### src/rtl/rv32i_types.sv
// Shared types for the cache-to-burst-memory path.
// State encoding and line geometry for the cacheline adapter.
package rv32i_types;

    localparam int LINE_W    = 256;
    localparam int BEAT_W    = 64;
    localparam int BURST_LEN = 4;

    typedef enum logic [2:0] {
        IDLE,
        RD_CMD,
        RD_DATA,
        WR_DATA,
        RESP,
        GAP
    } adapter_state_t;

endpackage

### src/rtl/cacheline_adapter.sv
// Turns 256-bit line reads/writes from the cache into 4-beat
// 64-bit bursts on bmem, returning the line with a one-cycle resp.
module cacheline_adapter #(
    parameter int BEAT_W    = 64,
    parameter int BURST_LEN = 4
) (
    input  logic                        clk,
    input  logic                        rst,
    input  logic [31:0]                 dfp_addr,
    input  logic                        dfp_read,
    input  logic                        dfp_write,
    input  logic [BEAT_W*BURST_LEN-1:0] dfp_wdata,
    output logic [BEAT_W*BURST_LEN-1:0] dfp_rdata,
    output logic                        dfp_resp,
    output logic [31:0]                 bmem_addr,
    output logic                        bmem_read,
    output logic                        bmem_write,
    output logic [BEAT_W-1:0]           bmem_wdata,
    input  logic                        bmem_ready,
    input  logic [31:0]                 bmem_raddr,
    input  logic [BEAT_W-1:0]           bmem_rdata,
    input  logic                        bmem_rvalid
);
    import rv32i_types::*;

    localparam int            CW   = $clog2(BURST_LEN);
    localparam logic [CW-1:0] LAST = CW'(BURST_LEN - 1);

    adapter_state_t state;
    adapter_state_t state_next;

    logic [CW-1:0]                     cnt;
    logic [26:0]                       line;
    logic [BEAT_W*BURST_LEN-1:0]       wline;
    logic [BEAT_W*BURST_LEN-1:0]       rline;
    logic [BEAT_W*(BURST_LEN-1)-1:0]   rbuf;
    logic                              hit;
    logic                              beat_ok;
    logic                              unused_ok;

    assign unused_ok = ^dfp_addr[4:0];
    assign hit = bmem_rvalid && (bmem_raddr == {line, 5'b0});

    always_comb begin
        state_next = state;
        beat_ok    = 1'b0;
        unique case (state)
            IDLE: begin
                if (dfp_write) begin
                    state_next = WR_DATA;
                end else if (dfp_read) begin
                    state_next = RD_CMD;
                end
            end
            RD_CMD: begin
                if (bmem_ready) begin
                    state_next = RD_DATA;
                end
            end
            RD_DATA: begin
                beat_ok = hit;
                if (hit && cnt == LAST) begin
                    state_next = RESP;
                end
            end
            WR_DATA: begin
                beat_ok = bmem_ready;
                if (bmem_ready && cnt == LAST) begin
                    state_next = RESP;
                end
            end
            RESP:    state_next = GAP;
            GAP:     state_next = IDLE;
            default: state_next = IDLE;
        endcase
    end

    always_comb begin
        bmem_addr  = {line, 5'b0};
        bmem_read  = (state == RD_CMD);
        bmem_write = (state == WR_DATA);
        bmem_wdata = wline[cnt*BEAT_W +: BEAT_W];
        dfp_resp   = (state == RESP);
        dfp_rdata  = rline;
    end

    // Beats 0..N-2 collect in rbuf so dfp_rdata only changes on RESP entry.
    always_ff @(posedge clk) begin
        if (rst) begin
            state <= IDLE;
            cnt   <= '0;
            line  <= '0;
            wline <= '0;
            rline <= '0;
            rbuf  <= '0;
        end else begin
            state <= state_next;
            if (state == IDLE) begin
                cnt <= '0;
                if (dfp_write || dfp_read) begin
                    line <= dfp_addr[31:5];
                end
                if (dfp_write) begin
                    wline <= dfp_wdata;
                end
            end else if (beat_ok) begin
                cnt <= cnt + 1'b1;
                if (state == RD_DATA) begin
                    if (cnt == LAST) begin
                        rline <= {bmem_rdata, rbuf};
                    end else begin
                        rbuf[cnt*BEAT_W +: BEAT_W] <= bmem_rdata;
                    end
                end
            end
        end
    end

    // The cache must never raise both requests; write wins if it does.
    always_ff @(posedge clk) begin
        if (!rst && state == IDLE) begin
            assert (!(dfp_read && dfp_write))
            else $warning("cacheline_adapter: read and write both high, write taken");
        end
    end

endmodule

### config.mk
export PLATFORM = asap7
export DESIGN_NAME = cacheline_adapter
export DESIGN_NICKNAME = d
export VERILOG_FILES = /design/src/rtl/rv32i_types.sv /design/src/rtl/cacheline_adapter.sv
export SDC_FILE = /design/constraint.sdc
export NUM_CORES = 2
export LEC_CHECK = 0
export ABC_AREA = 1
export BUFFER_PORTS_ARGS = -buffer_cell BUFx2_ASAP7_75t_R
export CAP_MARGIN = 25
export CORE_ASPECT_RATIO = 1.75
export CORE_MARGIN = 2
export CORE_UTILIZATION = 30
export CORNER = TC
export CTS_BUF_LIST = BUFx8_ASAP7_75t_R
export DETAILED_ROUTE_END_ITERATION = 6
export HOLD_SLACK_MARGIN = 3.0
export SLEW_MARGIN = 0
export SYNTH_ARGS = -nofsm -noshare
export SYNTH_HDL_FRONTEND = slang
export SYNTH_SLANG_ARGS = --single-unit
### constraint.sdc
# times in ps, capacitances in fF
create_clock -name clk -period 738 [get_ports clk]
set_input_delay 110.7 -clock clk [delete_from_list [all_inputs] [get_ports clk]]
set_output_delay 110.7 -clock clk [all_outputs]
set_load 1 [all_outputs]
======== Word level (Yosys, flattened, before mapping) ========
Index checks and enable logic that the tools add are counted.
word-level totals
  input bits .............................. 390
  register bits ........................... 736
operators by class
  equality and inequality tests ........... 10
  mux-type cells .......................... 8
  shift operators ......................... 3
  reduce and logical (&&, ||, !) cells .... 11
  add/subtract/negate cells ............... 2
  bitwise logic cells ..................... 2
operators with widths
  operator                     number
  $shiftx A256 B9 Y64          1
  $bwmux W192                  1
  $shift A64 B34 Y192 const A  1
  $shiftx A64 B34 Y192         1
  $neg A8 Y34                  1
  $eq A32 B32 Y1               1
  $mux W3                      5
  $pmux W3 S5                  1
  $reduce_and A4 Y1            3
  $eq A3 B2 Y1 const B         2
  $ne A2 B1 Y1 const B         2
  $reduce_and A2 Y1            2
  $eq A3 B1 Y1 const B         1
  $eq A3 B3 Y1 const B         1
  $logic_and A1 B1 Y1          3
  $logic_not A3 Y1             1
  $ne A3 B3 Y1 const B         1
  $add A2 B1 Y2 const B        1
  $eq A2 B2 Y1 const B         1
  $ne A2 B2 Y1 const B         1
  $not A1 Y1                   2
  $pmux W1 S2                  1
  $reduce_or A2 Y1             1
  $logic_or A1 B1 Y1           1

======== Longest topological paths before layout ========
  depth after elaboration ................. 5
  depth in mapped cells ................... 13

======== Worst setup path before layout ========
Ideal clock, no wire load.
  path type ............................... input -> register
  start point ............................. input bmem_raddr[21]
  end point ............................... register rline[217] (netlist: dfp_rdata[217])
  data required time ...................... 716.5 ps
  data arrival time ....................... 340.8 ps
  setup time .............................. 21.5 ps
  cell stages on the path ................. 12
  buffers on the path ..................... 3
  setup slack ............................. 375.7 ps
  path through ............................ XOR2x2 -> AND2x2 -> NAND2x1 -> NOR2x1 -> NAND2x1 -> NOR2x1 -> AOI21x1 -> BUFx6f -> BUFx6f -> BUFx4f -> OAI21x1 -> AOI21x1
on the way
  cells in the longest elaborated chain, start to end .. 4
RTL lines
  item                                line                      RTL
  start: declaration                  cacheline_adapter.sv:20   input logic [31:0] bmem_raddr,
  $eq A32 B32 Y1                      cacheline_adapter.sv:42   assign hit = bmem_rvalid && (bmem_raddr == {line, 5'b0});
  $logic_and A1 B1 Y1                 cacheline_adapter.sv:42
  $pmux W1 S2                         cacheline_adapter.sv:47   unique case (state)
  $reduce_and A4 Y1 (no source line)  n/a
  end signal: assignment              cacheline_adapter.sv:110  rline <= {bmem_rdata, rbuf};
  end: declaration                    cacheline_adapter.sv:35   logic [BEAT_W*BURST_LEN-1:0] rline;
No other way between the ends.
A chain may end at the register's enable or synchronous reset.

======== Worst setup path in the final report ========
  start point ............................. register cnt[0]
  end point ............................... output bmem_wdata[17]
on the way
  cells in the longest elaborated chain, start to end .. 1
RTL lines
  item                      line                      RTL
  start: declaration        cacheline_adapter.sv:32   logic [CW-1:0] cnt;
  start signal: assignment  cacheline_adapter.sv:107  cnt <= cnt + 1'b1;
  $shiftx A256 B9 Y64       cacheline_adapter.sv:82   bmem_wdata = wline[cnt*BEAT_W +: BEAT_W];
  end: declaration          cacheline_adapter.sv:18   output logic [BEAT_W-1:0] bmem_wdata,
No other way between the ends.

==> impl_metrics.ini <==
[outcome]
outcome = finished with violations
violations = max-slew violations

[die]
die_y_um = 59.6
rows = 205
die-area_mm2 = 0.00213
io_pins = 745
coreArea_mm2 = 0.00175
die_w_um = 35.8
start_util_pct = 30.2

[placed_design]
io_buffers = 734
gp_congestion = 0.586
dp_hpwl_um = 10500
post-place-ws_ps = 228

[setup_path]
reg2regPathDepth = 8
timing.rr.end = rbuf[148]
critPathCaptureType = output pin
ff2ff_setup_slack_ps = 226
worst_ep_required_time_ps = 627
path_cells = INVx1 -> NOR2x1 -> INVx4 -> OA22x2 -> NAND2x1 -> BUFx2
critPathBufInv = 3
slowest_stage = DFFHQNx1
crit_family = buffers and inverters
cpPeakStageDelay_ps = 74
timing.rr.start = cnt[0]
cp_data_arrival_time_ps = 494
crit_type = flip-flop to output pin
startpoint_type = flip-flop
critPathMaxFanout = 66

[clocking]
cts_resized = 0
post-cts-setup-buffer-count = 0
cts_buffers = 86
h-tree-depth = 3
cts.sink_count = 736
tritoncts = built
clockBufferDepth = 3
cts_hold_buf = 0
clk_latency_ps = 100
root_buffer = BUFx8
path_clk_slew_ps = 15

[timing]
skew_ps = 8.21
setup_ws_ps = 133
rsz0062_at_grt = false
hold_viol = 0
setup-tns-final_ps = 0
whs_ps = 41.0
drv_slew = 44
slew_headroom_pct = -8.54
setup_viol = 0
fin_crit_sh_pct = 81.9
min_period_ps = 605
max_freq_mhz = 1650
worstMarginPinSlew_ps = 347

[logic_synthesis]
synth_top_area_cell = DFFHQNx1
synth_top_area_share_pct = 40.5
syn-cell-area_um2 = 529
yosys.cell_types.count = 30
syn-mean-instance-area_um2 = 0.134
synth-async-reset-ratio_pct = 0
synth_warnings = 1
ys.flop_type = DFFHQNx1
synth_area_leaders = DFFHQNx1 41%, AOI21x1 10%, OAI21x1 9.9%
synth.top_cells.by_count = 736 x DFFHQNx1, 595 x INVx1, 456 x AOI21x1
seq_area_frac_synth_pct = 40.5
synth_cells = 3953
yosysMostFrequentCell = DFFHQNx1
ys_seq_elements = 736

[min_path]
hold_end = wline[149]
hold-path-cell-count = 2
hp-start = dfp_wdata[149]
hp-class = input pin to flip-flop

[detailed_routing]
routed-wl-m3_um = 6250
wirelength_um = 14700
first_pass_iters = 4
vias_per_cell = 7.30
routedWlPerCell_um = 2.91
drt_iter0_markers = 852
drc_errors = 0
vias = 36822
ant_nets = 0
dr_wl_m4_um = 2270
wl_m2_um = 5680

[cells_and_area]
nets = 4858
area_delta_synth_final_pct = 12.9
drive_above_1_share_pct = 30.6
final_util_pct = 34.1
num_antenna_cells = 0

[global_routing]
grt.overflow.total = 0
grt_pass1_wl_um = 21000
grt_pass1_vias = 33114
grt_max_degree = 149
track_usage_pct = 7.96

[power]
ir_drop_mv = 2.87
p_leak_nw = 530
power.density_mw_per_mm2 = 5700

[flow_run]
maxCapViolations = 0
[cells by family after synthesis]
kind of cell,Yosys count,share of synthesized area [%]
AND/OR/NAND/NOR,878,17.2
flip-flops,736,40.5
XOR/XNOR,46,1.39
buffers and inverters,970,11.0
other,1,0.00826
AO/OA/AOI/OAI,1322,29.8
[layout make-up]
cell class / count / area [um2]
fillers: 8187 / 1160
flip-flops and latches: 736 / 215
inverters: 596 / 26.3
multi-input cells: 2246 / 256
clock buffers: 109 / 19.1
repair buffers: 797 / 63.3
tie cells: 5 / 0.219
clock inverters: 41 / 2.86
well taps: 513 / 15.0
[flip-flops by register name, summed over array words and instances, names as in the netlist]
name / flops
cnt: 2
dfp_rdata: 256
line: 27
rbuf: 192
state: 3
wline: 256
[metal layers]
layer | global-route usage [%] | up-vias
M1 | - | 14170
M7 | 0 | -
M3 | 14.1 | 2081
M6 | 0 | 0
M5 | 1.83 | 2
M4 | 5.48 | 326
M2 | 17.9 | 20243
[cells in the final DEF (no fill, tap or decap), types with 4 or more instances in the layout]
cell type	synthesis	routed
BUFx2	324	733
NAND2x1	376	375
OR3x1	258	258
XOR2x2	26	26
NAND3x1	194	194
AO221x1	5	5
AND3x1	4	4
BUFx8	0	110
OA22x2	118	118
XNOR2x2	20	20
BUFx6f	2	23
OA211x2	283	283
DFFHQNx1	736	736
OAI22x1	5	5
BUFx10	0	9
INVx1	595	616
INVx2	1	7
BUFx3	8	26
INVx4	0	6
BUFx24	0	5
AND2x2	6	6
AOI21x1	456	456
NOR2x1	36	36
OAI21x1	450	450
TIELOx1	1	5
[worst max path at each step]
stage	from	cells past startpoint	end	slack [ps]
CTS	cnt[0]	6	bmem_wdata[17]	141
detailed placement	cnt[0]	7	rbuf[140]	228
global route	cnt[0]	6	bmem_wdata[18]	96
global placement	bmem_raddr[10]	11	dfp_rdata[81]	220
floorplan	bmem_raddr[21]	12	dfp_rdata[217]	376
finish	cnt[0]	6	bmem_wdata[17]	133
[power by group]
| part | internal [W] | total (W) | switching (W) |
|---|---|---|---|
| Combinational | 0.000416 | 0.000861 | 0.000445 |
| Clock | 0.000513 | 0.000957 | 0.000444 |
| Sequential | 0.00147 | 0.00158 | 0.000116 |
[metrics by stage]
step                      area (um2)  cells  power (W)
after global routing             598   5043    0.00351
after global placement           574   4888    0.00248
after CTS                        596   5040    0.00342
after floorplan                  530   3957    0.00231
final                            598   5043    0.00340
after detailed placement         574   4890    0.00248
Power figures use the tool's default switching activity.
